==> src/rtl/hazard_fwd_scoreboard_pkg.sv <==
// Shared constants for the ID-stage hazard/forwarding unit.
// Forward-select encodings and E/M shadow-record field widths.
package hazard_pkg;

    typedef logic [2:0] fwd_sel_t;

    localparam fwd_sel_t FWD_RF  = 3'd0;
    localparam fwd_sel_t FWD_EXE = 3'd1;
    localparam fwd_sel_t FWD_MEM = 3'd2;
    localparam fwd_sel_t FWD_LW  = 3'd3;
    localparam fwd_sel_t FWD_MC  = 3'd4;

    localparam int SH_WREG_W  = 1;
    localparam int SH_M2REG_W = 1;

endpackage

==> src/rtl/hazard_fwd_scoreboard_if.sv <==
// ID-stage request / hazard-response bundle of hazard_fwd_scoreboard.
// master drives the decoded instruction, slave returns stall/forward info.
interface hazard_fwd_scoreboard_if #(
    parameter int RW = 5
);
    import hazard_pkg::*;

    logic          id_valid;
    logic [RW-1:0] id_rs;
    logic [RW-1:0] id_rt;
    logic          id_use_rs;
    logic          id_use_rt;
    logic          id_wreg;
    logic [RW-1:0] id_rn;
    logic          id_m2reg;
    logic          id_mc;

    logic          stall;
    logic          issue;
    fwd_sel_t      fwda;
    fwd_sel_t      fwdb;
    logic          mc_start;
    logic          mc_busy;
    logic          mc_done;
    logic [RW-1:0] mc_rn;

    modport master (
        output id_valid, id_rs, id_rt, id_use_rs, id_use_rt,
        output id_wreg, id_rn, id_m2reg, id_mc,
        input  stall, issue, fwda, fwdb,
        input  mc_start, mc_busy, mc_done, mc_rn
    );

    modport slave (
        input  id_valid, id_rs, id_rt, id_use_rs, id_use_rt,
        input  id_wreg, id_rn, id_m2reg, id_mc,
        output stall, issue, fwda, fwdb,
        output mc_start, mc_busy, mc_done, mc_rn
    );

endinterface

==> src/rtl/hazard_fwd_scoreboard_mc_scoreboard.sv <==
// Tracks the single outstanding multi-cycle (mul/div) operation.
// Produces mc_done and the RAW/WAW/structural stall terms against it.
module mc_scoreboard
    import hazard_pkg::*;
#(
    parameter int RW     = 5,
    parameter int MC_LAT = 4,
    parameter int CW     = 4
) (
    input  logic          clock,
    input  logic          reset,
    input  logic          issue,
    input  logic          id_mc,
    input  logic [RW-1:0] id_rs,
    input  logic [RW-1:0] id_rt,
    input  logic          id_use_rs,
    input  logic          id_use_rt,
    input  logic          id_wreg,
    input  logic [RW-1:0] id_rn,
    output logic          busy_o,
    output logic          done_o,
    output logic [RW-1:0] rn_o,
    output logic          hit_a_o,
    output logic          hit_b_o,
    output logic          stall_o
);

    logic          pending_q, pending_d;
    logic [RW-1:0] rn_q, rn_d;
    logic [CW-1:0] cnt_q, cnt_d;
    logic          done;
    logic          pend_nd;
    logic          waw;

    always_comb begin
        done    = pending_q & (cnt_q == CW'(1));
        pend_nd = pending_q & ~done;
        hit_a_o = pending_q & id_use_rs & (id_rs != '0) & (id_rs == rn_q);
        hit_b_o = pending_q & id_use_rt & (id_rt != '0) & (id_rt == rn_q);
        waw     = id_wreg & (id_rn != '0) & (id_rn == rn_q);
        stall_o = pend_nd & (hit_a_o | hit_b_o | waw | id_mc);
        busy_o  = pending_q;
        done_o  = done & ~reset;
        rn_o    = rn_q;
    end

    // A new op may start in the done cycle, so issue overrides retirement.
    always_comb begin
        pending_d = pending_q;
        rn_d      = rn_q;
        cnt_d     = cnt_q;
        if (pending_q) begin
            cnt_d = cnt_q - CW'(1);
            if (done) begin
                pending_d = 1'b0;
                cnt_d     = '0;
            end
        end
        if (issue & id_mc) begin
            pending_d = 1'b1;
            rn_d      = id_rn;
            cnt_d     = CW'(MC_LAT);
        end
    end

    always_ff @(posedge clock) begin
        if (reset) begin
            pending_q <= 1'b0;
            rn_q      <= '0;
            cnt_q     <= '0;
        end else begin
            pending_q <= pending_d;
            rn_q      <= rn_d;
            cnt_q     <= cnt_d;
        end
    end

endmodule

==> src/rtl/hazard_fwd_scoreboard.sv <==
// ID-stage hazard detection and operand forwarding with a mul/div scoreboard.
// Define HAZ_FORWARD_EN for bypassing; otherwise every RAW hazard stalls.
module hazard_fwd_scoreboard
    import hazard_pkg::*;
#(
    parameter int RW     = 5,
    parameter int MC_LAT = 4,
    parameter int CW     = 4
) (
    input  logic clock,
    input  logic reset,
    hazard_fwd_scoreboard_if.slave bus
);

    logic [SH_WREG_W-1:0]  e_wreg_q, e_wreg_d, m_wreg_q, m_wreg_d;
    logic [RW-1:0]         e_rn_q, e_rn_d, m_rn_q, m_rn_d;
    logic [SH_M2REG_W-1:0] e_m2reg_q, e_m2reg_d;

    logic          stall, issue, haz, load_use, e_go;
    logic          e_hit_a, e_hit_b, m_hit_a, m_hit_b;
    logic          mc_busy, mc_done, mc_hit_a, mc_hit_b, mc_stall;
    logic [RW-1:0] mc_rn;

    function automatic logic hit(input logic use_x, input logic [RW-1:0] x,
                                 input logic wreg, input logic [RW-1:0] rn);
        return use_x & (x != '0) & wreg & (rn == x);
    endfunction

    mc_scoreboard #(.RW(RW), .MC_LAT(MC_LAT), .CW(CW)) u_mc (
        .clock     (clock),
        .reset     (reset),
        .issue     (issue),
        .id_mc     (bus.id_mc),
        .id_rs     (bus.id_rs),
        .id_rt     (bus.id_rt),
        .id_use_rs (bus.id_use_rs),
        .id_use_rt (bus.id_use_rt),
        .id_wreg   (bus.id_wreg),
        .id_rn     (bus.id_rn),
        .busy_o    (mc_busy),
        .done_o    (mc_done),
        .rn_o      (mc_rn),
        .hit_a_o   (mc_hit_a),
        .hit_b_o   (mc_hit_b),
        .stall_o   (mc_stall)
    );

    always_comb begin
        e_hit_a  = hit(bus.id_use_rs, bus.id_rs, e_wreg_q[0], e_rn_q);
        e_hit_b  = hit(bus.id_use_rt, bus.id_rt, e_wreg_q[0], e_rn_q);
        m_hit_a  = hit(bus.id_use_rs, bus.id_rs, m_wreg_q[0], m_rn_q);
        m_hit_b  = hit(bus.id_use_rt, bus.id_rt, m_wreg_q[0], m_rn_q);
        load_use = e_m2reg_q[0] & (e_hit_a | e_hit_b);
`ifdef HAZ_FORWARD_EN
        haz = load_use | mc_stall;
`else
        haz = load_use | mc_stall | e_hit_a | e_hit_b | m_hit_a | m_hit_b
            | mc_hit_a | mc_hit_b;
`endif
        stall = ~reset & bus.id_valid & haz;
        issue = ~reset & bus.id_valid & ~stall;
    end

    // Multi-cycle ops retire through the scoreboard, not the E/M shadows.
    always_comb begin
        e_go      = issue & ~bus.id_mc;
        e_wreg_d  = SH_WREG_W'(e_go & bus.id_wreg);
        e_rn_d    = e_go ? bus.id_rn : '0;
        e_m2reg_d = SH_M2REG_W'(e_go & bus.id_m2reg);
        m_wreg_d  = e_wreg_q;
        m_rn_d    = e_rn_q;
    end

    always_ff @(posedge clock) begin
        if (reset) begin
            e_wreg_q  <= '0;
            e_rn_q    <= '0;
            e_m2reg_q <= '0;
            m_wreg_q  <= '0;
            m_rn_q    <= '0;
        end else begin
            e_wreg_q  <= e_wreg_d;
            e_rn_q    <= e_rn_d;
            e_m2reg_q <= e_m2reg_d;
            m_wreg_q  <= m_wreg_d;
            m_rn_q    <= m_rn_d;
        end
    end

`ifdef HAZ_FORWARD_EN
    logic [SH_M2REG_W-1:0] m_m2reg_q, m_m2reg_d;

    always_comb m_m2reg_d = e_m2reg_q;

    always_ff @(posedge clock) begin
        if (reset) m_m2reg_q <= '0;
        else       m_m2reg_q <= m_m2reg_d;
    end

    function automatic fwd_sel_t pick(input logic e_hit, input logic e_ld,
                                      input logic m_hit, input logic m_ld,
                                      input logic mc_hit);
        fwd_sel_t sel;
        priority case (1'b1)
            e_hit & ~e_ld: sel = FWD_EXE;
            m_hit & ~m_ld: sel = FWD_MEM;
            m_hit & m_ld:  sel = FWD_LW;
            mc_hit:        sel = FWD_MC;
            default:       sel = FWD_RF;
        endcase
        return sel;
    endfunction

    always_comb begin
        bus.fwda = reset ? FWD_RF : pick(e_hit_a, e_m2reg_q[0], m_hit_a,
                                         m_m2reg_q[0], mc_done & mc_hit_a);
        bus.fwdb = reset ? FWD_RF : pick(e_hit_b, e_m2reg_q[0], m_hit_b,
                                         m_m2reg_q[0], mc_done & mc_hit_b);
    end
`else
    always_comb begin
        bus.fwda = FWD_RF;
        bus.fwdb = FWD_RF;
    end
`endif

    always_comb begin
        bus.stall    = stall;
        bus.issue    = issue;
        bus.mc_start = issue & bus.id_mc;
        bus.mc_busy  = mc_busy;
        bus.mc_done  = mc_done;
        bus.mc_rn    = mc_rn;
    end

endmodule
==> src/flat_wrapper.sv <==
// flat-port wrapper written by rule: the top's interface ports become plain ports
module hazard_fwd_scoreboard_flat import hazard_pkg::*;
#(
    parameter int RW     = 5,
    parameter int MC_LAT = 4,
    parameter int CW     = 4
)
  (clock, reset, bus_id_valid, bus_id_rs, bus_id_rt, bus_id_use_rs, bus_id_use_rt, bus_id_wreg, bus_id_rn, bus_id_m2reg, bus_id_mc, bus_stall, bus_issue, bus_fwda, bus_fwdb, bus_mc_start, bus_mc_busy, bus_mc_done, bus_mc_rn);
  hazard_fwd_scoreboard_if #(.RW(RW)) bus_i ();
  input  logic clock;
  input  logic reset;
  input wire logic [$bits(bus_i.id_valid)-1:0] bus_id_valid;
  input wire logic [$bits(bus_i.id_rs)-1:0] bus_id_rs;
  input wire logic [$bits(bus_i.id_rt)-1:0] bus_id_rt;
  input wire logic [$bits(bus_i.id_use_rs)-1:0] bus_id_use_rs;
  input wire logic [$bits(bus_i.id_use_rt)-1:0] bus_id_use_rt;
  input wire logic [$bits(bus_i.id_wreg)-1:0] bus_id_wreg;
  input wire logic [$bits(bus_i.id_rn)-1:0] bus_id_rn;
  input wire logic [$bits(bus_i.id_m2reg)-1:0] bus_id_m2reg;
  input wire logic [$bits(bus_i.id_mc)-1:0] bus_id_mc;
  output wire logic [$bits(bus_i.stall)-1:0] bus_stall;
  output wire logic [$bits(bus_i.issue)-1:0] bus_issue;
  output wire logic [$bits(bus_i.fwda)-1:0] bus_fwda;
  output wire logic [$bits(bus_i.fwdb)-1:0] bus_fwdb;
  output wire logic [$bits(bus_i.mc_start)-1:0] bus_mc_start;
  output wire logic [$bits(bus_i.mc_busy)-1:0] bus_mc_busy;
  output wire logic [$bits(bus_i.mc_done)-1:0] bus_mc_done;
  output wire logic [$bits(bus_i.mc_rn)-1:0] bus_mc_rn;
  assign bus_i.id_valid = bus_id_valid;
  assign bus_i.id_rs = bus_id_rs;
  assign bus_i.id_rt = bus_id_rt;
  assign bus_i.id_use_rs = bus_id_use_rs;
  assign bus_i.id_use_rt = bus_id_use_rt;
  assign bus_i.id_wreg = bus_id_wreg;
  assign bus_i.id_rn = bus_id_rn;
  assign bus_i.id_m2reg = bus_id_m2reg;
  assign bus_i.id_mc = bus_id_mc;
  assign bus_stall = bus_i.stall;
  assign bus_issue = bus_i.issue;
  assign bus_fwda = bus_i.fwda;
  assign bus_fwdb = bus_i.fwdb;
  assign bus_mc_start = bus_i.mc_start;
  assign bus_mc_busy = bus_i.mc_busy;
  assign bus_mc_done = bus_i.mc_done;
  assign bus_mc_rn = bus_i.mc_rn;
  hazard_fwd_scoreboard #(.RW(RW), .MC_LAT(MC_LAT), .CW(CW)) u_core (.clock(clock), .reset(reset), .bus(bus_i));
endmodule
==> config.mk <==
export PLATFORM = ihp-sg13g2
export DESIGN_NAME = hazard_fwd_scoreboard_flat
export DESIGN_NICKNAME = d
export VERILOG_FILES = /design/src/rtl/hazard_fwd_scoreboard_pkg.sv /design/src/rtl/hazard_fwd_scoreboard_if.sv /design/src/rtl/hazard_fwd_scoreboard_mc_scoreboard.sv /design/src/rtl/hazard_fwd_scoreboard.sv /design/src/flat_wrapper.sv
export SDC_FILE = /design/constraint.sdc
export NUM_CORES = 1
export LEC_CHECK = 0
export ABC_AREA = 1
export ABC_CLOCK_PERIOD_IN_PS = 2100
export BUFFER_PORTS_ARGS = -buffer_cell sg13g2_buf_2
export CORE_MARGIN = 20
export CORE_UTILIZATION = 43
export CTS_BUF_LIST = sg13g2_buf_4 sg13g2_buf_8
export CTS_CLUSTER_DIAMETER = 150
export DETAILED_ROUTE_END_ITERATION = 16
export PLACE_DENSITY_LB_ADDON = 0.15
export SYNTH_ARGS = -nofsm -noshare
export SYNTH_HDL_FRONTEND = slang
export SYNTH_SLANG_ARGS = --single-unit
==> constraint.sdc <==
create_clock -name clock -period 2.1 [get_ports clock]
set_clock_uncertainty 0.2 [all_clocks]
set_input_delay 0.315 -clock clock [delete_from_list [all_inputs] [get_ports clock]]
set_output_delay 0.315 -clock clock [all_outputs]
set_load 0.05 [all_outputs]
==> ihp-sg13g2_excerpts/config.mk <==
# Some lines of ihp-sg13g2/config.mk
# A value set with ?= is a default, which the design's own settings replace.
export DONT_USE_CELLS += \
sg13g2_lgcp_1 \
sg13g2_sighold \
sg13g2_slgcp_1 \
sg13g2_dfrbp_2
export IO_PLACER_V ?= Metal2
export IO_PLACER_H ?= Metal3
export CORE_MARGIN ?= 17.5
export PLACE_DENSITY ?= 0.65
export MIN_ROUTING_LAYER    ?= Metal2
export MAX_ROUTING_LAYER    ?= Metal5
==> ihp-sg13g2_excerpts/tech.lef <==
# Some lines of ihp-sg13g2/lef/sg13g2_tech.lef
LAYER Metal2
  TYPE ROUTING ;
  DIRECTION VERTICAL ;
  PITCH 0.48 ;
  WIDTH 0.20 ;
END Metal2
LAYER Metal3
  TYPE ROUTING ;
  DIRECTION HORIZONTAL ;
  PITCH 0.42 ;
  WIDTH 0.20 ;
END Metal3
LAYER Metal4
  TYPE ROUTING ;
  DIRECTION VERTICAL ;
  PITCH 0.48 ;
  WIDTH 0.20 ;
END Metal4
LAYER Metal5
  TYPE ROUTING ;
  DIRECTION HORIZONTAL ;
  PITCH 0.42 ;
  WIDTH 0.20 ;
END Metal5
# Some lines of ihp-sg13g2/lef/sg13g2_stdcell.lef
SITE CoreSite
  CLASS CORE ;
  SIZE 0.48 BY 3.78 ;
END CoreSite
==> ihp-sg13g2_excerpts/setRC.tcl <==
# Some lines of ihp-sg13g2/setRC.tcl
# kohm/um and pF/um, for estimates until the routed wires are extracted.
set_layer_rc -layer Metal2 -resistance 2.53519E-03 -capacitance 1.69121E-04
set_layer_rc -layer Metal3 -resistance 1.54329E-03 -capacitance 1.82832E-04
set_layer_rc -layer Metal4 -resistance 6.31424E-04 -capacitance 1.66454E-04
set_layer_rc -layer Metal5 -resistance 6.84051E-04 -capacitance 8.57431E-05
set_wire_rc -signal -resistance 2.07259E-03 -capacitance 1.73072E-04
set_wire_rc -clock -resistance 2.48603E-03 -capacitance 1.44812E-04
==> ihp-sg13g2_excerpts/cells.lib <==
/* An excerpt, not the whole library; the values are those that the flow read. It holds, for a
   selection of cell families, the type with the most total area after synthesis of the first run.
   It also covers part of the worst setup path after layout of the first run. Delay tables are given
   for some arcs of that path. Where several tables fit an arc's edges, the slowest sets its delay;
   tables that set no delay on this path are left out. Further tables are examples, with their first
   few index points only. Everything else is left out. */
/* ihp-sg13g2/lib/sg13g2_stdcell_typ_1p20V_25C.lib */
library (sg13g2_stdcell_typ_1p20V_25C) {
  delay_model : table_lookup;
  capacitive_load_unit (1,pf);
  leakage_power_unit : "1pW";
  time_unit : "1ns";
  voltage_unit : "1V";
  nom_temperature : 25;
  nom_voltage : 1.2;
  operating_conditions (sg13g2_stdcell_typ_1p20V_25C) {
    process : 1;
    temperature : 25;
    voltage : 1.2;
  }
  power_lut_template (POWER_7x7ds1) {
    variable_1 : input_transition_time;
    variable_2 : total_output_net_capacitance;
  }
  lu_table_template (TIMING_DELAY_7x7ds1) {
    variable_1 : input_net_transition;
    variable_2 : total_output_net_capacitance;
  }
  power_lut_template (passive_POWER_7x1ds1) {
    variable_1 : input_transition_time;
  }
  cell (sg13g2_dfrbpq_1) {
    area : 48.9888;
    cell_leakage_power : 510.516;
    pin (Q) {
      direction : "output";
      function : "IQ";
      max_capacitance : 0.3;
    }
    pin (CLK) {
      direction : "input";
      capacitance : 0.00276968;
      internal_power () {
        rise_power (passive_POWER_7x1ds1) {
          index_1 ("0.0186, 0.0966");
          values ( \
            "0.0110468, 0.0106605" \
          );
        }
      }
    }
    pin (D) {
      direction : "input";
      capacitance : 0.00141962;
    }
    pin (RESET_B) {
      direction : "input";
      capacitance : 0.00508666;
    }
    ff (IQ,IQN) {
      clear : "RESET_B'";
      clocked_on : "CLK";
      next_state : "D";
    }
  }
  cell (sg13g2_inv_1) {
    area : 5.4432;
    cell_leakage_power : 63.0032;
    pin (Y) {
      direction : "output";
      function : "!(A)";
      max_capacitance : 0.3;
    }
    pin (A) {
      direction : "input";
      capacitance : 0.00286745;
    }
  }
  cell (sg13g2_nand2_1) {
    area : 7.2576;
    cell_leakage_power : 81.2456;
    pin (Y) {
      direction : "output";
      function : "!(A*B)";
      max_capacitance : 0.3;
      internal_power () {
        related_pin : "B";
        rise_power (POWER_7x7ds1) {
          index_1 ("0.0186, 0.0966");
          index_2 ("0.001, 0.0234");
          values ( \
            "0.00191815, 0.00206323", \
            "0.00176814, 0.00192937" \
          );
        }
      }
    }
    pin (A) {
      direction : "input";
      capacitance : 0.00288593;
    }
    pin (B) {
      direction : "input";
      capacitance : 0.00297812;
    }
  }
  cell (sg13g2_nor2_1) {
    area : 7.2576;
    cell_leakage_power : 82.9235;
    pin (Y) {
      direction : "output";
      function : "!(A+B)";
      max_capacitance : 0.3;
    }
    pin (A) {
      direction : "input";
      capacitance : 0.00304068;
    }
    pin (B) {
      direction : "input";
      capacitance : 0.00291906;
    }
  }
  cell (sg13g2_nor3_2) {
    area : 16.3296;
    pin (Y) {
      direction : "output";
      function : "!(A+B+C)";
      max_capacitance : 0.6;
      timing () {
        related_pin : "B";
        timing_sense : negative_unate;
        timing_type : combinational;
        cell_rise (TIMING_DELAY_7x7ds1) {
          index_1 ("0.0186, 0.0966, 0.174, 0.3294, 0.6408, 1.263, 2.5074");
          index_2 ("0.001, 0.0468, 0.078, 0.1296, 0.216, 0.36, 0.6");
          values ( \
            "0.0646975, 0.269395, 0.406645, 0.633352, 1.01275, 1.64505, 2.69874", \
            "0.0892436, 0.298488, 0.43628, 0.663492, 1.04352, 1.67575, 2.72967", \
            "0.103805, 0.324675, 0.46273, 0.689967, 1.07028, 1.70316, 2.75697", \
            "0.121817, 0.374676, 0.516109, 0.744561, 1.12484, 1.75806, 2.81241", \
            "0.144463, 0.459076, 0.61494, 0.853322, 1.23753, 1.87139, 2.92623", \
            "0.178861, 0.584793, 0.771326, 1.04058, 1.44919, 2.09473, 3.1501", \
            "0.233236, 0.762208, 1.00207, 1.33103, 1.8054, 2.50736, 3.5984" \
          );
        }
      }
    }
    pin (A) {
      direction : "input";
      capacitance : 0.00575969;
    }
    pin (B) {
      direction : "input";
      capacitance : 0.0057518;
    }
    pin (C) {
      direction : "input";
      capacitance : 0.00557185;
    }
  }
  cell (sg13g2_xor2_1) {
    area : 14.5152;
    cell_leakage_power : 184.817;
    pin (X) {
      direction : "output";
      function : "(A^B)";
      max_capacitance : 0.3;
      timing () {
        related_pin : "A";
        timing_sense : positive_unate;
        timing_type : combinational;
        when : "!B";
        cell_rise (TIMING_DELAY_7x7ds1) {
          index_1 ("0.0186, 0.0966, 0.174, 0.3294, 0.6408, 1.263, 2.5074");
          index_2 ("0.001, 0.0234, 0.039, 0.0648, 0.108, 0.18, 0.3");
          values ( \
            "0.0718354, 0.20564, 0.296091, 0.445045, 0.694123, 1.10901, 1.8009", \
            "0.108702, 0.241829, 0.332504, 0.481608, 0.731002, 1.14627, 1.83807", \
            "0.133612, 0.266107, 0.356604, 0.505868, 0.755481, 1.17018, 1.86198", \
            "0.170334, 0.302101, 0.392365, 0.541445, 0.790967, 1.2063, 1.8977", \
            "0.222817, 0.356297, 0.446345, 0.594935, 0.844276, 1.25952, 1.95092", \
            "0.293503, 0.432867, 0.521934, 0.669898, 0.91868, 1.33356, 2.0253", \
            "0.387629, 0.541088, 0.629822, 0.776436, 1.02483, 1.43892, 2.13028" \
          );
        }
      }
    }
    pin (A) {
      direction : "input";
      capacitance : 0.00574527;
    }
    pin (B) {
      direction : "input";
      capacitance : 0.00513561;
    }
  }
}
; After elaboration in Yosys (flattened, before gate mapping)
; Cells that the tools add are included.
[totals]
ff_bits = 23
inputBits = 23
out_inout_bits = 16
elab_cells = 76
[classes]
addsub = 1
eq_ne = 8
n_mux = 6
n_bitwise = 46
n_reduce_logical = 6
[op_table]
columns = operator, n
row1 = == test 5 bit, 7
row2 = AND 1 bit, 30
row3 = nonzero test 5 bit, 3
row4 = OR 1 bit, 11
row5 = 2-to-1 mux 3 bit, 2
row6 = inverter 1 bit, 5
row7 = "== test 4 x 1 -> 1 bit, second input constant", 1
row8 = 2-to-1 mux 4 bit, 1
row9 = OR reduction 2 bit, 2
row10 = "subtractor 4 x 1 -> 4 bit, second input constant", 1
row11 = 2-to-1 mux 1 bit, 3
row12 = nonzero test 2 bit, 1

; Logic depth before layout (Yosys ltp)
; Gate-level depths: netlist of the first run.
[depth]
word_depth = 20
ltp_mapped = 12
depth_no_buf = 12

; Hierarchy
; A second synthesis of the first run with hierarchy kept.
[hier_totals]
cells_unflattened = 208
area_unflattened_um2 = 2843.2
[modules_own_cells]
columns = mod, instances, cells_each, area_per_inst_um2, seq_area_each_um2
row1 = hazard_fwd_scoreboard, 1, 94, 1457.0, 587.9
row2 = mc_scoreboard, 1, 114, 1386.2, 489.9

; Worst setup path before layout of the first run
; OpenSTA, ideal clock, no wires.
[synth_timing]
path_kind = flip-flop to output port
start = register u_core.u_mc.rn_q[4] (netlist: u_core.u_mc.rn_o[4])
end = output port bus_mc_start
arrival_time_ps = 1602
required_ps = 1585
slack_ps = -17
path_stages_with_launch = 10
path_buffers = 0
path_cell_list = dfrbpq_1 -> xor2_1 -> nor3_1 -> nand2_1 -> nand2_1 -> nor2b_1 -> nor2_2 -> nor3_2 -> nand2_2 -> inv_1
[synth_via]
elab_chain_len = 17
word_cells_on_any_way = 21
classes_between = eq/ne: 3 / bitwise: 18
[synth_lines]
columns = item, line
row1 = from (decl), hazard_fwd_scoreboard_mc_scoreboard.sv:29  ; logic [RW-1:0] rn_q, rn_d;
row2 = from (signal assigned), hazard_fwd_scoreboard_mc_scoreboard.sv:73  ; rn_q <= rn_d;
row3 = == test 5 bit (on tied branches), "hazard_fwd_scoreboard_mc_scoreboard.sv:38, hazard_fwd_scoreboard_mc_scoreboard.sv:39"
row4 = AND 1 bit (on tied branches), "hazard_fwd_scoreboard_mc_scoreboard.sv:38, hazard_fwd_scoreboard_mc_scoreboard.sv:39"
row5 = OR 1 bit (3 in a row), hazard_fwd_scoreboard_mc_scoreboard.sv:41  ; stall_o = pend_nd & (hit_a_o | hit_b_o | waw | id_mc);
row6 = AND 1 bit, hazard_fwd_scoreboard_mc_scoreboard.sv:41
row7 = OR 1 bit (5 in a row), hazard_fwd_scoreboard.sv:57  ; haz = load_use | mc_stall | e_hit_a | e_hit_b | m_hit_a | m_hit_b
row8 = OR 1 bit, hazard_fwd_scoreboard.sv:58  ; | mc_hit_a | mc_hit_b;
row9 = OR 1 bit (*), hazard_fwd_scoreboard.sv:58
row10 = AND 1 bit (*), hazard_fwd_scoreboard.sv:60  ; stall = ~reset & bus.id_valid & haz;
row11 = inverter 1 bit (*), hazard_fwd_scoreboard.sv:61  ; issue = ~reset & bus.id_valid & ~stall;
row12 = AND 1 bit (*), hazard_fwd_scoreboard.sv:61
row13 = named net bus_issue, flat_wrapper.sv:22  ; output wire logic [$bits(bus_i.issue)-1:0] bus_issue;
row14 = AND 1 bit (*), hazard_fwd_scoreboard.sv:130  ; bus.mc_start = issue & bus.id_mc;
row15 = to (decl), flat_wrapper.sv:25  ; output wire logic [$bits(bus_i.mc_start)-1:0] bus_mc_start;
; Mark *: on every way through the listed nets, which the timed path passes. The rest lies on a longest branch.

; Worst setup path in the final report of the first run
[layout_timing]
start = register u_core.u_mc.rn_q[4] (netlist: u_core.u_mc.rn_o[4])
end = output port bus_mc_start
[layout_via]
elab_chain_len = 17
word_cells_on_any_way = 21
classes_between = eq/ne: 3 / bitwise: 18
[layout_lines]
columns = item, line
row1 = == test 5 bit (on tied branches), "hazard_fwd_scoreboard_mc_scoreboard.sv:38, hazard_fwd_scoreboard_mc_scoreboard.sv:39"
row2 = AND 1 bit (on tied branches), "hazard_fwd_scoreboard_mc_scoreboard.sv:38, hazard_fwd_scoreboard_mc_scoreboard.sv:39"
row3 = OR 1 bit (3 in a row), hazard_fwd_scoreboard_mc_scoreboard.sv:41
row4 = AND 1 bit, hazard_fwd_scoreboard_mc_scoreboard.sv:41
row5 = OR 1 bit (5 in a row), hazard_fwd_scoreboard.sv:57
row6 = OR 1 bit, hazard_fwd_scoreboard.sv:58
row7 = OR 1 bit (*), hazard_fwd_scoreboard.sv:58
row8 = AND 1 bit (*), hazard_fwd_scoreboard.sv:60
row9 = inverter 1 bit (*), hazard_fwd_scoreboard.sv:61
row10 = AND 1 bit (*), hazard_fwd_scoreboard.sv:61
row11 = AND 1 bit (*), hazard_fwd_scoreboard.sv:130
; Mark *: on every way between the ends. The rest lies on a longest branch, timed or not.

; Cells and area after synthesis of the first run, for the excerpt's cell types
[synth_cell_usage]
columns = cell_type, n, total_area_um2
row1 = dfrbpq_1, 22, 1077.8
row2 = nand2_1, 47, 341.1
row3 = xor2_1, 17, 246.8
row4 = nor2_1, 26, 188.7
row5 = inv_1, 17, 92.5
row6 = nor3_2, 1, 16.3
row7 = types not in the excerpt (18), 78, 743.9
row8 = total, 208, 2707.1

; Worst setup path after layout of the first run, arc by arc
; Loads are pin plus wire capacitance. Wire resistance can move a delay away from a plain table lookup.
[layout_launch]
path_kind = flip-flop to output port
launch_clock_arrival_ns = 0.1915
[layout_path_arcs]
columns = cell_type, pins, edges, wire_delay_in_ns, input_transition_ns, fanout, output_load_pF, cell_delay_ns
row1 = dfrbpq_1, CLK -> Q, rise -> rise, 0.0000, 0.0407, 6, 0.0357, 0.2664
row2 = xor2_1, A -> X, rise -> rise, 0.0004, 0.1501, 1, 0.0039, 0.1432
row3 = a21oi_1, B1 -> Y, rise -> fall, 0.0000, 0.0696, 1, 0.0058, 0.0509
row4 = nand2_1, B -> Y, fall -> rise, 0.0001, 0.0540, 1, 0.0035, 0.0462
row5 = nand3_1, C -> Y, rise -> fall, 0.0000, 0.0341, 1, 0.0035, 0.0775
row6 = nand2_1, A -> Y, fall -> rise, 0.0000, 0.0568, 1, 0.0085, 0.0578
row7 = nand2_2, A -> Y, rise -> fall, 0.0001, 0.0495, 2, 0.0108, 0.0593
row8 = nor3_2, B -> Y, fall -> rise, 0.0002, 0.0476, 8, 0.0384, 0.2421
row9 = nand2_2, A -> Y, rise -> fall, 0.0004, 0.2664, 2, 0.0086, 0.0979
row10 = inv_2, A -> Y, fall -> rise, 0.0000, 0.0734, 1, 0.0032, 0.0331
row11 = buf_2, A -> X, rise -> rise, 0.0000, 0.0247, 1, 0.0526, 0.1369
[layout_capture]
arrival_time_ns = 1.4048
required_ns = 1.5850
slack_ns = 0.1802

==> impl_metrics.ini, run 1 <==
[drt]
detail-route-antenna-nets = 0
wire_per_inst_um = 18.9
vias_per_cell = 4.84
initialDrtViolationCount = 56
metal2_length_um = 2650
drc_errors = 0
dr.pass1.iters = 4
wl_metal4_um = 73
vias = 1291
wirelength_um = 5050
dr_wl_metal3_um = 2330

[cts]
clk_latency_ns = 0.19
postCtsSetupRepairBufs = 0
cts_hold_buf = 0
htree_levels = 2
cts_tree = built
clk_path_buf_depth = 2
cts.sinks = 22
cts-root-buf = buf_4
path_clk_slew_ns = 0.04
cts-resized-gates = 0
cts_buffers = 5

[place]
hpwl_um = 4170
gp_congestion = 0.497
port_buffers = 31
placed_area_um2 = 3140
placed_cells = 260

[floorplan]
start_util = 0.455
fp-row-count = 20
num_io_pins = 39
dieArea_um2 = 14200
die_w_um = 119
die_h_um = 119
coreArea_um2 = 5950
taps = 0

[synthesis]
avgSynthCellArea_um2 = 13.0
synth_cells = 208
yosysUniqueCellTypes = 24
ys_seq_area_frac = 0.398
ys_warn_count = 1
netlist_area_um2 = 2710
synth_area_leader_cell = dfrbpq_1
synth_top_area_frac = 0.398
ys_seq_elements = 22
synthTopCellsByArea = dfrbpq_1 (40%), nand2_1 (13%), xor2_1 (9.1%)

[timing]
finalCritPeriodShare = 0.914
tightestPinTransition_ns = 0.266
fin_crit_ns = 1.92
relSlewSlack = 0.894
setup_viol = 0
clock.fmax_mhz = 521
fin_tns_setup_ns = 0
hold_violations = 0
slew_viol_final = 0
drv_fanout = 0
rsz0062_at_grt = no

[global_route]
grt_usage = 0.0526
grt_pass1_wl_um = 8120
antenna_found_initial = 0
grt_start_max_net_pins = 9
gr-total-overflow = 0
grt_pass1_vias = 1356

[critical_path]
startpoint_type = flop
cp_max_fo = 8
required_ns = 1.58
cp.arrival_ns = 1.40
end_kind = primary output
worst-setup-path-type = reg2out

[outcome]
outcome = complete, no violations

[cells_and_area]
area_delta_synth_final_pct = 19.1
nets = 290
finalInstanceArea_um2 = 3220
insertedDiodeCount = 0
final_cells = 267
layout-drive-gt1-share = 0.195

[pwr]
seqPwrFrac = 0.656
p_int_uw = 727
p_clk_frac = 0.201
comb_power_share = 0.143
cellPowerDensity_nw_per_um2 = 283
swShare = 0.202
leakage_nw = 178
vdd.ir_drop.worst_v = 0.00783
power.switching_uw = 184

[min_path]
hold_path_class = in2reg

[run]
drv_cap = 0
area by class of cell:
type                    instances  area (um2)
fillers                       372        2730
multi-input cells             153        1420
flip-flops and latches         22        1080
repair buffers                 33         296
tie cells                      28         203
inverters                      24         149
clock buffers                   5        72.6
clock inverters                 2        10.9
power by group through the flow:
stage	sequential, mW	combinational (mW)	clock [mW]
floorplan	0.611	0.0826	0
global placement	0.605	0.129	0
detailed placement	0.605	0.130	0
CTS	0.598	0.130	0.188
global route	0.599	0.144	0.203
finish	0.598	0.131	0.183
synth_stat cells:
cell type / count
o21ai_1: 4
dfrbpq_1: 22
xnor2_1: 7
nand2_1: 47
nand2b_1: 8
nor2b_2: 2
inv_2: 6
buf_2: 1
inv_4: 1
tiehi: 1
nor4_1: 2
nand4_1: 1
nor2_2: 3
nand2_2: 2
a21oi_1: 5
xor2_1: 17
inv_1: 17
nor3_1: 7
tielo: 1
buf_1: 6
nand3_1: 11
nor2_1: 26
nor3_2: 1
nor2b_1: 10
routing by layer:
layer | up-vias | GRT usage | part of all wire
Metal4 | 0 | 0 | 0.014
Metal2 | 536 | 0.132 | 0.52
Metal3 | 13 | 0.0843 | 0.46
Metal1 | 742 | - | -
Metal5 | - | 0 | 0
flip-flops by register name, indices dropped and copies added (netlist names):
| register | count |
|---|---|
| u_core.u_mc.busy_o | 1 |
| u_core.e_wreg_q | 1 |
| u_core.m_wreg_q | 1 |
| u_core.u_mc.cnt_q | 4 |
| u_core.e_rn_q | 5 |
| u_core.m_rn_q | 5 |
| u_core.u_mc.rn_o | 5 |
stage by stage:
stage | total power [mW] | hold slack (ns) | worst slack, ns | util
4_1_cts | 0.916 | 0.0859 | 0.163 | 0.542
2_1_floorplan | 0.694 | 0.0589 | 0.0353 | -
5_1_grt | 0.946 | 0.0826 | 0.0424 | 0.542
3_5_place_dp | 0.735 | 0.0983 | 0.233 | 0.528
3_3_place_gp | 0.734 | 0.0969 | 0.231 | 0.528
6_report | 0.911 | 0.0835 | 0.180 | 0.542
path summary, 6_finish.rpt:
path / from / endpoint / slack (ns) / cells past startpoint
worst max-delay path: u_core.u_mc.rn_o[4] / bus_mc_start / 0.18 / 10
worst min-delay path: bus_id_wreg / u_core.e_wreg_q / 0.08 / 3
worst max register to register: u_core.u_mc.rn_o[4] / u_core.u_mc.rn_o[4] / 0.40 / 11
worst min register to register: u_core.e_rn_q[4] / u_core.m_rn_q[4] / 0.10 / 2
critical path: stages (launching register included):
cell,delay (ns)
dfrbpq_1,0.27
xor2_1,0.14
a21oi_1,0.05
nand2_1,0.05
nand3_1,0.08
nand2_1,0.06
nand2_2,0.06
nor3_2,0.24
nand2_2,0.10
inv_2,0.03
buf_2,0.14
cell usage in the layout, fill, tap and decap left out, types with 5 or more instances in the layout:
cell type,n
nand2_1,47
buf_2,31
nor2_1,26
dfrbpq_1,22
tiehi,22
inv_1,18
xor2_1,17
nand3_1,11
nor2b_1,10
nand2b_1,8
inv_2,7
nor3_1,7
xnor2_1,7
tielo,6
a21oi_1,5
buf_4,5
kinds of logic (layout without fill, tap and decap cells):
group                  Yosys count  in the layout  synth area share
flip-flops                      22             22             0.398
XOR/XNOR                        24             24             0.129
other                            2             28           0.00536
buffers and inverters           31             64            0.0737
AO/OA/AOI/OAI                    9              9            0.0302
AND/OR/NAND/NOR                120            120             0.364
Power figures use the tool's default switching activity.
==> run 2: changes to the inputs <==
Settings changed: CORE_MARGIN 20 to default.
==> run 2 against run 1 <==
Compared with the run above:
- register-to-register slack about the same
- sequential share of layout area is the same
- die area decreased by 8.2%
==> impl_metrics.ini, run 2 (synthesized netlist as in run 1, its figures left out) <==
[critical_path]
crit_family = simple AND/OR/NAND/NOR gates
end_kind = primary output
startpoint_type = flop
slowest_stage = dfrbpq_1
slowest_delay_ns = 0.26
worst-setup-path-type = reg2out
cp.arrival_ns = 1.40
cp_num_buf_inv = 2
required_ns = 1.58
cp_cell_sequence = xor2_1 -> a21oi_1 -> nand2_1 -> nand3_1 -> nand2_1 -> nand2_2 -> nor3_2 -> nand2_2 -> inv_2 -> buf_2
cp_max_fo = 8

[timing]
clock.fmax_mhz = 523
tightestPinTransition_ns = 0.274
relSlewSlack = 0.891
drv_fanout = 0
rsz0062_at_grt = no
finalCritPeriodShare = 0.911
setup_slack_ns = 0.187
hold_violations = 0
slew_viol_final = 0
fin_crit_ns = 1.91
fin_tns_setup_ns = 0
setup_viol = 0

[pwr]
p_int_uw = 727
swShare = 0.202
p_clk_frac = 0.202
seqPwrFrac = 0.655
cellPowerDensity_nw_per_um2 = 283
power.switching_uw = 185
comb_power_share = 0.143
leakage_nw = 177
vdd.ir_drop.worst_v = 0.00428

[cts]
cts_tree = built
cts-resized-gates = 0
htree_levels = 2
cts_hold_buf = 0
cts.sinks = 22
clk_latency_ns = 0.19
cts_buffers = 5
clk_path_buf_depth = 2
cts-root-buf = buf_4
path_clk_slew_ns = 0.05
postCtsSetupRepairBufs = 0

[drt]
initialDrtViolationCount = 49
detail-route-antenna-nets = 0
wirelength_um = 4860
vias = 1277
vias_per_cell = 4.78
wire_per_inst_um = 18.2
dr.pass1.iters = 4
drc_errors = 0

[cells_and_area]
layout-drive-gt1-share = 0.195
area_delta_synth_final_pct = 19.1
nets = 290
post-route-util = 0.542
final_cell_mix = nand2_1 (47), buf_2 (31), nor2_1 (26)
final_common_cell = nand2_1
final_cells = 267
insertedDiodeCount = 0

[floorplan]
num_io_pins = 39
taps = 0
coreArea_um2 = 5950
start_util = 0.455
die_w_um = 114
die_h_um = 114
fp-row-count = 20
dieArea_um2 = 13100

[place]
port_buffers = 31
placed_cells = 260
gp_congestion = 0.536
place_ws_ns = 0.223
hpwl_um = 4090

[outcome]
outcome = complete, no violations

[global_route]
grt_usage = 0.0551
antenna_found_initial = 0
grt_start_max_net_pins = 9
gr-total-overflow = 0
grt_pass1_vias = 1350
grt_pass1_wl_um = 7780

[run]
drv_cap = 0

[min_path]
hold_path_class = in2reg
## run 2: cell type report
| cell class | count | area [um2] |
|---|---|---|
| clock buffers | 5 | 72.6 |
| tie cells | 28 | 203 |
| flip-flops and latches | 22 | 1080 |
| clock inverters | 2 | 10.9 |
| inverters | 24 | 149 |
| fillers | 375 | 2730 |
| repair buffers | 33 | 296 |
| multi-input cells | 153 | 1420 |
## run 2: stage by stage
step,power (mW),instance area (um2),hold slack (ns)
after global routing,0.953,3220,0.0857
after CTS,0.917,3220,0.0852
final,0.912,3220,0.0873
after global placement,0.734,3140,0.0920
after detailed placement,0.734,3140,0.0963
after floorplan,0.694,2900,0.0589
## run 2: metal layers
layer | track usage | vias to the layer above | wire length, um
Metal5 | 0 | - | 0
Metal4 | 0 | 0 | 25
Metal3 | 0.0932 | 8 | 2370
Metal2 | 0.131 | 527 | 2470
Metal1 | - | 742 | -
## run 2: final timing paths
path	startpoint	to	slack, ns	depth (start not counted)
setup / recovery	u_core.u_mc.rn_o[4]	bus_mc_start	0.19	10
hold / removal	bus_id_wreg	u_core.e_wreg_q	0.09	3
setup reg to reg	u_core.u_mc.rn_o[4]	u_core.u_mc.rn_o[4]	0.40	11
hold reg to reg	u_core.e_rn_q[4]	u_core.m_rn_q[4]	0.11	2
## run 2: power groups by stage
stage / logic, mW / registers, mW / clock network [mW]
2_1_floorplan: 0.0826 / 0.611 / 0
5_1_grt: 0.144 / 0.598 / 0.211
3_5_place_dp: 0.130 / 0.605 / 0
3_3_place_gp: 0.129 / 0.605 / 0
6_report: 0.130 / 0.597 / 0.184
4_1_cts: 0.130 / 0.597 / 0.190
## run 2: worst register-to-register path, stage by stage (launching register included)
cell and delay [ns]:
dfrbpq_1 0.26, xor2_1 0.14, a21oi_1 0.05, nand2_1 0.04, nand3_1 0.08, nand2_1 0.05, nand2_2 0.06, nor3_2 0.25
nand2_2 0.10, buf_1 0.18, nand2b_1 0.07, nor2b_2 0.10
==> run 3: changes to the inputs <==
Settings changed: PLACE_DENSITY from default to 0.71, PLACE_DENSITY_LB_ADDON 0.15 to default.
==> run 3 against run 2 <==
Compared with the run above:
- cell area rose by 0.23%
- routed wire length grew 3.6%
- via count barely moved
- sequential cell count unchanged
- sequential share of layout area down 0.075 points
- count of clock-buffer cells in the layout unchanged
- total power is 0.17% higher
- critical path type unchanged
- largest power group unchanged
==> impl_metrics.ini, run 3 (synthesized netlist as in run 1, its figures left out) <==
[cts]
cts_buffers = 5
postCtsSetupRepairBufs = 0
clk_path_buf_depth = 2
cts-root-buf = buf_4
cts.sinks = 22
cts-resized-gates = 0
clk_latency_ns = 0.19
path_clk_slew_ns = 0.04
cts_hold_buf = 0
htree_levels = 2
cts_tree = built

[floorplan]
start_util = 0.455
fp-row-count = 20
coreArea_um2 = 5950
dieArea_um2 = 13100
taps = 0
die_w_um = 114
num_io_pins = 39
die_h_um = 114

[pwr]
design_power_total_uw = 914
leakage_nw = 178
cellPowerDensity_nw_per_um2 = 283
vdd.ir_drop.worst_v = 0.00165

[min_path]
holdPathEnd = u_core.e_wreg_q
hold_path_class = in2reg
min_from = bus_id_wreg
hold_depth = 3

[outcome]
outcome = complete, no violations

[drt]
vias = 1278
dr.pass1.iters = 4
detail-route-antenna-nets = 0
drc_errors = 0
vias_per_cell = 4.77
initialDrtViolationCount = 32
wire_per_inst_um = 18.8
wirelength_um = 5040

[timing]
drv_fanout = 0
setup_viol = 0
fin_tns_setup_ns = 0
fin_crit_ns = 1.88
relSlewSlack = 0.914
slew_viol_final = 0
clock.fmax_mhz = 532
tightestPinTransition_ns = 0.216
hold_violations = 0
rsz0062_at_grt = no
finalCritPeriodShare = 0.895

[cells_and_area]
nets = 291
area_delta_synth_final_pct = 19.4
fill_cells = 368
layout-drive-gt1-share = 0.194
finalInstanceArea_um2 = 3230
final_common_cell = nand2_1
final_cell_mix = nand2_1 (47), buf_2 (31), nor2_1 (26)
insertedDiodeCount = 0

[run]
drv_cap = 0

[global_route]
grt_start_max_net_pins = 9
grt_pass1_wl_um = 7900
antenna_found_initial = 0
grt_pass1_vias = 1356
grt_usage = 0.0560
gr-total-overflow = 0

[critical_path]
worst-setup-path-type = reg2out
rr_endpoint = u_core.u_mc.rn_o[4]
cp_max_fo = 6
regToRegSetupSlack_ns = 0.45
startpoint_type = flop
required_ns = 1.58
cp.arrival_ns = 1.36
worst_r2r_path_depth = 12
r2r_start = u_core.u_mc.rn_o[0]
end_kind = primary output

[place]
port_buffers = 31
hpwl_um = 4180
gp_congestion = 0.495
placed_area_um2 = 3150
==> run 3: changes by cell type in the layout (fill, tap and decap cells not counted) <==
| cell | change |
|---|---|
| buf_1 | +1 |
==> run 3: worst max path at each step <==
stage | start | end | slack (ns) | cells after the start
after floorplan | u_core.u_mc.rn_o[4] | bus_mc_start | 0.04 | 9
after global placement | bus_id_rt[1] | bus_mc_start | 0.28 | 11
after detailed placement | bus_id_rt[1] | bus_mc_start | 0.26 | 11
after CTS | u_core.u_mc.rn_o[0] | bus_mc_start | 0.20 | 11
after global routing | u_core.u_mc.rn_o[0] | bus_mc_start | 0.07 | 11
final | u_core.u_mc.rn_o[0] | bus_mc_start | 0.22 | 11
==> run 3: through the flow <==
stage / util / hold WS, ns / instances / worst slack (ns)
2_1_floorplan: - / 0.0589 / 234 / 0.0353
3_3_place_gp: 0.529 / 0.0908 / 261 / 0.281
3_5_place_dp: 0.529 / 0.0944 / 261 / 0.256
4_1_cts: 0.543 / 0.0811 / 268 / 0.202
5_1_grt: 0.543 / 0.0841 / 268 / 0.0722
6_report: 0.543 / 0.0831 / 268 / 0.221
==> run 3: report_power, final <==
| part | switching (mW) | internal (mW) | total, mW |
|---|---|---|---|
| clock | 0.0943 | 0.0906 | 0.185 |
| combinational | 0.0801 | 0.0513 | 0.131 |
| sequential | 0.0114 | 0.586 | 0.597 |
| total | 0.186 | 0.727 | 0.914 |
==> run 3: metal layers <==
metal	wire length, um	up-vias	share of wire	track usage
Metal5	0	-	0	0
Metal4	67	0	0.013	0.00258
Metal3	2200	10	0.44	0.0861
Metal2	2770	525	0.55	0.142
Metal1	-	743	-	-
==> run 3: final cells by class <==
class	instances	area [um2]	area share
Clock buffer	5	72.6	0.0225
Clock inverter	2	10.9	0.00337
Inverter	24	149	0.0460
Multi-Input combinational cell	153	1420	0.438
Sequential cell	22	1080	0.334
Tie cell	28	203	0.0629
Timing Repair Buffer	34	303	0.0938
==> run 3: critical path: stages (launching register included) <==
cell	delay, ns
dfrbpq_1	0.26
xnor2_1	0.11
nand2_1	0.04
nor2_1	0.05
nand2_1	0.04
nand3_1	0.09
nand2_1	0.06
nand2_2	0.06
nor3_2	0.21
nand2_2	0.09
inv_2	0.03
buf_2	0.14
